<file path="config.mk">
export PLATFORM = asap7
export DESIGN_NAME = if_fetch_stage
export DESIGN_NICKNAME = d
export VERILOG_FILES = /design/src/rtl/if_pkg.sv /design/src/rtl/if_hold_buf.sv /design/src/rtl/if_fetch_stage.sv
export SDC_FILE = /design/constraint.sdc
export NUM_CORES = 1
export LEC_CHECK = 0
export ABC_AREA = 1
export BUFFER_PORTS_ARGS = -buffer_cell BUFx4_ASAP7_75t_R
export CAP_MARGIN = 15
export CORE_ASPECT_RATIO = 2
export CORE_UTILIZATION = 45
export CORNER = WC
export DETAILED_ROUTE_END_ITERATION = 12
export PLACE_DENSITY = 0.75
export SYNTH_ARGS = -nofsm -noshare
export SYNTH_HDL_FRONTEND = slang
export SYNTH_SLANG_ARGS = --single-unit
</file>
<file path="constraint.sdc">
# times in ps, capacitances in fF
create_clock -name clk -period 470 [get_ports clk]
set_input_delay 47 -clock clk [delete_from_list [all_inputs] [get_ports clk]]
set_output_delay 47 -clock clk [all_outputs]
set_load 5 [all_outputs]
</file>
<file path="src/rtl/if_pkg.sv">
// Shared types and default constants for the instruction-fetch stage.
package if_pkg;

    // FETCH: request outstanding at pc
    // HOLD : word captured under freeze, no request
    // DRAIN: request outstanding whose result will be thrown away
    typedef enum logic [1:0] {
        ST_FETCH = 2'd0,
        ST_HOLD  = 2'd1,
        ST_DRAIN = 2'd2
    } fetch_state_e;

    localparam int unsigned WIDTH_DEFAULT    = 32;
    localparam logic [31:0] RESET_PC_DEFAULT = 32'h0000_0000;
    localparam logic [31:0] INC_DEFAULT      = 32'd4;

endpackage

</file>
<file path="src/rtl/if_hold_buf.sv">
// One-entry hold register for a word fetched while the pipeline is frozen.
module if_hold_buf #(
    parameter int unsigned WIDTH = 32
) (
    input  logic             clk,
    input  logic             rst,
    input  logic             load,
    input  logic             clear,
    input  logic [WIDTH-1:0] d,
    output logic [WIDTH-1:0] q
);

    logic [WIDTH-1:0] hold_q;
    logic [WIDTH-1:0] hold_d;

    // Load wins over clear; the controller never asserts both together.
    always_comb begin
        hold_d = hold_q;
        if (load) begin
            hold_d = d;
        end else if (clear) begin
            hold_d = '0;
        end
    end

    // Hold register with synchronous reset.
    always_ff @(posedge clk) begin
        if (rst) begin
            hold_q <= '0;
        end else begin
            hold_q <= hold_d;
        end
    end

    assign q = hold_q;

endmodule

</file>
<file path="src/rtl/if_fetch_stage.sv">
// Instruction-fetch stage: owns the PC, talks req/ready to instruction
// memory, applies EXE redirects and ID freezes.
//
// state    | meaning
// ---------+-----------------------------------------------------------
// ST_FETCH | request at pc outstanding; word delivered when ready
// ST_HOLD  | word fetched under freeze is held and re-presented
// ST_DRAIN | redirect arrived mid-request; finish it, discard the word
module if_fetch_stage
    import if_pkg::*;
#(
    parameter int unsigned      WIDTH    = WIDTH_DEFAULT,
    parameter logic [WIDTH-1:0] RESET_PC = WIDTH'(RESET_PC_DEFAULT),
    parameter logic [WIDTH-1:0] INC      = WIDTH'(INC_DEFAULT)
) (
    input  logic             clk,
    input  logic             rst,
    input  logic             freeze,
    input  logic             branch_taken,
    input  logic [WIDTH-1:0] branch_addr,
    output logic             imem_req,
    output logic [WIDTH-1:0] imem_addr,
    input  logic             imem_ready,
    input  logic [WIDTH-1:0] imem_rdata,
    output logic [WIDTH-1:0] PC,
    output logic [WIDTH-1:0] Instruction,
    output logic             fetch_valid
);

    fetch_state_e     state_q, state_d;
    logic [WIDTH-1:0] pc_q, pc_d;
    logic [WIDTH-1:0] pending_q, pending_d;
    logic [WIDTH-1:0] pc_inc;
    logic [WIDTH-1:0] branch_tgt;
    logic [WIDTH-1:0] hold_word;
    logic             hold_load;
    logic             hold_clear;

    assign pc_inc     = pc_q + INC;
    // Instructions are word aligned, so the low two target bits are dropped.
    assign branch_tgt = branch_addr & ~WIDTH'(3);
    assign imem_addr  = pc_q;

    if_hold_buf #(
        .WIDTH (WIDTH)
    ) u_hold_buf (
        .clk   (clk),
        .rst   (rst),
        .load  (hold_load),
        .clear (hold_clear),
        .d     (imem_rdata),
        .q     (hold_word)
    );

    // Next-state, next-pc and redirect bookkeeping; a redirect always wins.
    always_comb begin
        state_d    = state_q;
        pc_d       = pc_q;
        pending_d  = pending_q;
        hold_load  = 1'b0;
        hold_clear = 1'b0;
        case (state_q)
            ST_FETCH: begin
                if (branch_taken) begin
                    if (imem_ready) begin
                        pc_d = branch_tgt;
                    end else begin
                        pending_d = branch_tgt;
                        state_d   = ST_DRAIN;
                    end
                end else if (imem_ready) begin
                    if (freeze) begin
                        hold_load = 1'b1;
                        state_d   = ST_HOLD;
                    end else begin
                        pc_d = pc_inc;
                    end
                end
            end
            ST_HOLD: begin
                if (branch_taken) begin
                    pc_d       = branch_tgt;
                    hold_clear = 1'b1;
                    state_d    = ST_FETCH;
                end else if (!freeze) begin
                    pc_d    = pc_inc;
                    state_d = ST_FETCH;
                end
            end
            ST_DRAIN: begin
                if (branch_taken) begin
                    pending_d = branch_tgt;
                    if (imem_ready) begin
                        pc_d    = branch_tgt;
                        state_d = ST_FETCH;
                    end
                end else if (imem_ready) begin
                    pc_d    = pending_q;
                    state_d = ST_FETCH;
                end
            end
            default: begin
                state_d = ST_FETCH;
            end
        endcase
    end

    // State, pc and pending-redirect registers.
    always_ff @(posedge clk) begin
        if (rst) begin
            state_q   <= ST_FETCH;
            pc_q      <= RESET_PC;
            pending_q <= '0;
        end else begin
            state_q   <= state_d;
            pc_q      <= pc_d;
            pending_q <= pending_d;
        end
    end

    // Memory request and delivered-instruction outputs; zeros when not valid.
    always_comb begin
        imem_req    = 1'b0;
        fetch_valid = 1'b0;
        PC          = '0;
        Instruction = '0;
        if (!rst) begin
            imem_req = (state_q != ST_HOLD);
            if (!branch_taken) begin
                if (state_q == ST_FETCH && imem_ready) begin
                    fetch_valid = 1'b1;
                    PC          = pc_inc;
                    Instruction = imem_rdata;
                end else if (state_q == ST_HOLD) begin
                    fetch_valid = 1'b1;
                    PC          = pc_inc;
                    Instruction = hold_word;
                end
            end
        end
    end

endmodule
</file>
# Word-level counts from Yosys, hierarchy flattened
# Index checks and enable logic that the tools add are counted.
[word_totals] register_bits=98 in_bits=69 out_inout_bits=98 wordCells=66
[classes] n_addsub=1 n_eq_ne=12 muxes=41 reduce_logical=8
[op_table] operator="$mux W32" n=20
[op_table] operator="$pmux W32 S3" n=1
[op_table] operator="$pmux W32 S2" n=1
[op_table] operator="$add A32 B3 Y32 const B" n=1
[op_table] operator="$ne A3 B3 Y1 const B" n=5
[op_table] operator="$mux W2" n=7
[op_table] operator="$mux W1" n=11
[op_table] operator="$ne A2 B2 Y1 const B" n=4
[op_table] operator="$pmux W2 S3" n=1
[op_table] operator="$reduce_and A5 Y1" n=1
[op_table] operator="$reduce_and A4 Y1" n=1
[op_table] operator="$reduce_bool A2 Y1" n=2
[op_table] operator="$reduce_and A3 Y1" n=1
[op_table] operator="$reduce_bool A3 Y1" n=1
[op_table] operator="$eq A2 B1 Y1 const B" n=1
[op_table] operator="$eq A2 B2 Y1 const B" n=1
[op_table] operator="$logic_not A2 Y1" n=1
[op_table] operator="$ne A2 B1 Y1 const B" n=1
[op_table] operator="$logic_and A1 B1 Y1" n=1

# Longest topological paths before layout
[depth] word_depth=5 ltp_mapped=11 depth_no_buf=9

# Cells and area by module
# A second synthesis with hierarchy kept.
[hier_totals] hier_cells=942 area_unflattened_um2=108.082
[modules_own_cells] mod="if_fetch_stage" n_inst=1 cells_each=770 area_each_um2=86.809 seq_area_each_um2=18.662
[modules_own_cells] mod="if_hold_buf" n_inst=1 cells_each=172 area_each_um2=21.272 seq_area_each_um2=9.331

# Worst setup path before layout
# Ideal clock, no wire load.
[synth_timing] path_kind="flip-flop to output port" startpoint="reg pc_q[2], in the netlist imem_addr[2]" endpoint="out PC[27]" t_arrival_ps=408.1 required_ps=423.0 path_slack_ps=14.9 path_stages_with_launch=8 n_path_buf=0 cell_sequence="DFFHQNx1 > NOR2x1 > NAND2x1 > NOR2x1 > NAND2x1 > INVx1 > NAND3x1 > AND3x1"
[synth_between] elab_chain_cells=5
[synth_rtl] element="start, declared" line_no="if_fetch_stage.sv:31" rtl="logic [WIDTH-1:0] pc_q, pc_d;"
[synth_rtl] element="start signal, assigned" line_no="if_fetch_stage.sv:116" rtl="pc_q <= pc_d;"
[synth_rtl] element="$add A32 B3 Y32 (*)" line_no="if_fetch_stage.sv:39" rtl="assign pc_inc = pc_q + INC;"
[synth_rtl] element="$mux W32" line_no="if_fetch_stage.sv:134" rtl="end else if (state_q == ST_HOLD) begin"
[synth_rtl] element="$mux W32 (*)" line_no="if_fetch_stage.sv:130" rtl="if (state_q == ST_FETCH && imem_ready) begin"
[synth_rtl] element="$mux W32 (*)" line_no="if_fetch_stage.sv:129" rtl="if (!branch_taken) begin"
[synth_rtl] element="$mux W32 (*)" line_no="if_fetch_stage.sv:127" rtl="if (!rst) begin"
[synth_rtl] element="end, declared" line_no="if_fetch_stage.sv:25" rtl="output logic [WIDTH-1:0] PC,"
# Mark *: on every way between the ends. The rest lies on a longest branch, timed or not.

# Worst setup path after layout
[layout_timing] startpoint="reg pc_q[8], in the netlist imem_addr[8]" endpoint="out PC[18]"
# The elaborated chain is that of the path after synthesis.

==> impl_summary.md <==
Run status
The flow ran to the end, but the final reports show violations. The checks that failed: setup timing.

Yosys
The synthesized net count is 1006. The most repeated cell in the gate-level netlist after synthesis is INVx1_ASAP7_75t_R. The cell type with the largest total area after synthesis is DFFHQNx1_ASAP7_75t_R.

Ranked by total cell area, the synthesized netlist is headed by DFFHQNx1_ASAP7_75t_R (26%), AO32x1_ASAP7_75t_R (7.4%), AND2x2_ASAP7_75t_R (6.7%), NAND2x1_ASAP7_75t_R (6.2%), AO21x1_ASAP7_75t_R (5.8%). The cell count after synthesis came out at 937. Synthesis inferred 96 register bits. Counting instances in the post-synthesis netlist gives the leading cell types as INVx1_ASAP7_75t_R (106), DFFHQNx1_ASAP7_75t_R (96), BUFx2_ASAP7_75t_R (83), AND2x2_ASAP7_75t_R (82), NAND2x1_ASAP7_75t_R (76). The number of warning messages in the yosys log is 1. For this run, the leading register cell type out of synthesis is DFFHQNx1_ASAP7_75t_R. The fraction of synthesis flops using an asynchronous set or reset pin is 0. A synthesized cell averages 0.114 sq um. The share of the Yosys chip area taken by registers is 0.262. The share of synthesized area in the top cell type comes to 0.262. The post-synthesis cell area is 107 sq um.

Synthesis instantiated 36 different standard cells from the library.

Global route
The largest net degree at the start of global routing is 52. In the global route stage, overall resource usage came out at 0.112. The global-route wire length before repair is 4.39 mm. The via count of the first global-routing pass came to 8837.

After global routing the overflow that remains totals 0.

Setup path
The category of the worst setup path launch point is a flop. In this run the worst path has a maximum fanout of 4. The reg-to-reg startpoint is imem_addr[8]. The data arrival time of the critical path is 506 ps. STA classifies the critical path endpoint as an output pin. Across all register-to-register paths, the minimum setup slack is 9 ps. For the worst setup path, the data required time is 423 ps.

The worst register-to-register path has a depth of 12. The critical path class is reg -> out. The worst reg2reg path endpoint is imem_addr[26].

Worst hold path
The startpoint identified for the worst hold timing path is branch_addr[4]. The destination of the worst hold path is imem_addr[4]. The cell depth of the worst min-delay path is 3.

The worst hold-check path type is in -> reg.

Die
The effective utilization at floorplan is 0.455. The horizontal die dimension is 12.9 um. From bottom edge to top edge, the die measures 23.8 um. The number of primary I/O pins is 167. The area of the core is 234 sq um. The floorplan step defined a die boundary enclosing 307 sq um. The row count is 80.

Detailed routing
The detail route stage leaves a number of antenna-violating nets equal to 0. For this run, design rule violations remaining after detail routing come to 0. The routed wire length is 2.88 mm.

The first TritonRoute pass finished after 4 iterations. The via count is 9223. The routed via count divided by cell count is 7.02. The initial detailed-routing violation count is 155. The average detailed-routed wire length per instance is 2.19 um.

STA
In this run the tightest slew margin relative to its limit is 0.446. Derived from the worst setup path, the maximum achievable clock frequency is 1.81 GHz. Of the available clock period, the critical path in the final layout requires 1.18. For the pin with the worst max-slew slack, the measured transition is 177 ps. Setup repair after global routing could not meet its margin everywhere. The clock skew after layout is 6.83 ps.

The number of max-slew violations in the final report is 0. The hold violation total from the final report came to 0. Setup violations remaining at the end of the flow were counted as 26. Once routing completed, OpenROAD measured the worst setup slack at -83.0 ps. For the finished layout, the period the worst path requires is 553 ps.

Clock network
Clock-pin slew was measured on the worst setup and hold paths at 33 ps. Counting along the longest clock path gives a buffer depth of 2. The number of buffers inserted during clock tree synthesis is 9. The master cell of the clock root buffer is BUFx8_ASAP7_75t_R.

The clock net in this run drives a total of 96 sinks. The clock tree synthesis step divided the H-tree into 3 levels. Buffers inserted to repair hold after CTS numbered 0. The insertion delay to the later sink of the worst-skew pair is 84 ps. TritonCTS built the clock tree.

Power and ir drop
Across the VDD grid, the largest voltage drop is 2490 uV. The leakage power figure is 2080 nW. The power density over cell area is 3910 nW/um^2.

Placed design
The quantity of I/O buffers inserted on ports is 164. Routability-driven placement finished with a final weighted congestion of 0.560. The placed wire-length estimate is 2.12 mm. The cell area after placement is 126 sq um.

Cells and area
The net total in the final layout is 1217. In the final layout, the share of cells above drive strength 1 is 0.448. From synthesis to final layout, the design area changed by 31.1%.

For this run, the share of the core covered by cells in the final layout is 0.597. The multi-input gate area in the final layout is 67.2 sq um. The count of filler cells inserted in the layout is 1213. The final design area excluding fillers is 140 sq um. The repair_antennas step left the layout with diodes totalling 0. The sequential cells in the finished layout cover a total of 28.0 sq um.

Flow run
The number of violations of the max-capacitance limit is 0.
registers in the layout, summed over array words and instances, names as in the netlist:
name,cells
imem_addr,32
pending_q,30
state_q,2
u_hold_buf.q,32
critical path: stages, from the launching register on:
cell and delay, ps:
DFFHQNx1_ASAP7_75t_R 103, NOR2x1_ASAP7_75t_R 37, NAND2x1_ASAP7_75t_R 36, NOR2x2_ASAP7_75t_R 37
NAND2x2_ASAP7_75t_R 30, NOR2x2_ASAP7_75t_R 31, BUFx3_ASAP7_75t_R 35, XOR2x2_ASAP7_75t_R 53
AND2x4_ASAP7_75t_R 30, BUFx6f_ASAP7_75t_R 26
power breakdown:
part	switching (mW)	internal (mW)
Sequential	0.0105	0.207
Clock	0.0814	0.0610
Combinational	0.0995	0.0863
metal layers:
metal / routed length, um / share of wire / vias to the layer above / global-route usage
M4: 257 / 0.089 / 99 / 0.0284
M2: 891 / 0.31 / 4943 / 0.207
M7: 3 / 0.0010 / - / 0
M5: 116 / 0.040 / 2 / 0.0345
M1: - / - / 3629 / -
M6: 0 / 0 / 2 / 0
M3: 1610 / 0.56 / 548 / 0.269
final cells by class:
| class | instances | area share |
|---|---|---|
| clock inverter | 7 | 0.0117 |
| tap | 160 | 0.0333 |
| clock buffer | 9 | 0.0112 |
| inverter | 116 | 0.0397 |
| sequential | 96 | 0.200 |
| multi-input combinational | 628 | 0.480 |
| timing repair buffer | 297 | 0.224 |
metrics by stage:
stage / hold slack, ps / worst slack (ps) / std cells / power [mW] / setup TNS (ps)
2_1_floorplan: 56.5 / 14.9 / 937 / 0.356 / 0
3_3_place_gp: 93.1 / 8.97 / 1237 / 0.395 / 0
3_5_place_dp: 93.8 / 4.67 / 1237 / 0.397 / 0
4_1_cts: 8.28 / -77.4 / 1296 / 0.546 / -1534
5_1_grt: 8.12 / -102 / 1313 / 0.564 / -2218
6_report: 10.6 / -83.0 / 1313 / 0.548 / -1492
how the worst max path moves through the flow:
stage,to,cells past startpoint,startpoint,slack [ps]
finish,PC[18],9,imem_addr[8],-83
global route,PC[25],11,imem_addr[5],-102
CTS,PC[19],10,imem_addr[5],-77
detailed placement,PC[30],10,imem_addr[3],5
global placement,PC[30],10,imem_addr[2],9
floorplan,PC[27],7,imem_addr[2],15
cells by family (layout without fill, tap and decap cells):
| group | count (synthesis) | in the layout | synth area share |
|---|---|---|---|
| compound gates | 326 | 326 | 0.344 |
| simple gates | 294 | 294 | 0.257 |
| buf+inv | 213 | 429 | 0.125 |
| flops | 96 | 96 | 0.262 |
| xor+xnor | 8 | 8 | 0.0120 |
layout by cell type (no fill, tap or decap), types with 46 or more instances in the layout:
cell                    n
AND2x2_ASAP7_75t_R     79
AO21x1_ASAP7_75t_R     71
AO32x1_ASAP7_75t_R     68
AOI21x1_ASAP7_75t_R    49
BUFx2_ASAP7_75t_R      90
BUFx4_ASAP7_75t_R     105
BUFx6f_ASAP7_75t_R     72
DFFHQNx1_ASAP7_75t_R   95
INVx1_ASAP7_75t_R     100
NAND2x1_ASAP7_75t_R    61
NOR2x1_ASAP7_75t_R     56
OAI21x1_ASAP7_75t_R    46
repair_timing:
action / 4_1_cts / 5_1_grt
gates resized for setup: 166 / 42
pin swaps: 65 / 26
endpoints found under the setup margin: 65 / 76
gates cloned: 4 / 0
setup buffers: 39 / 22
(Power assumes the default switching activity.)
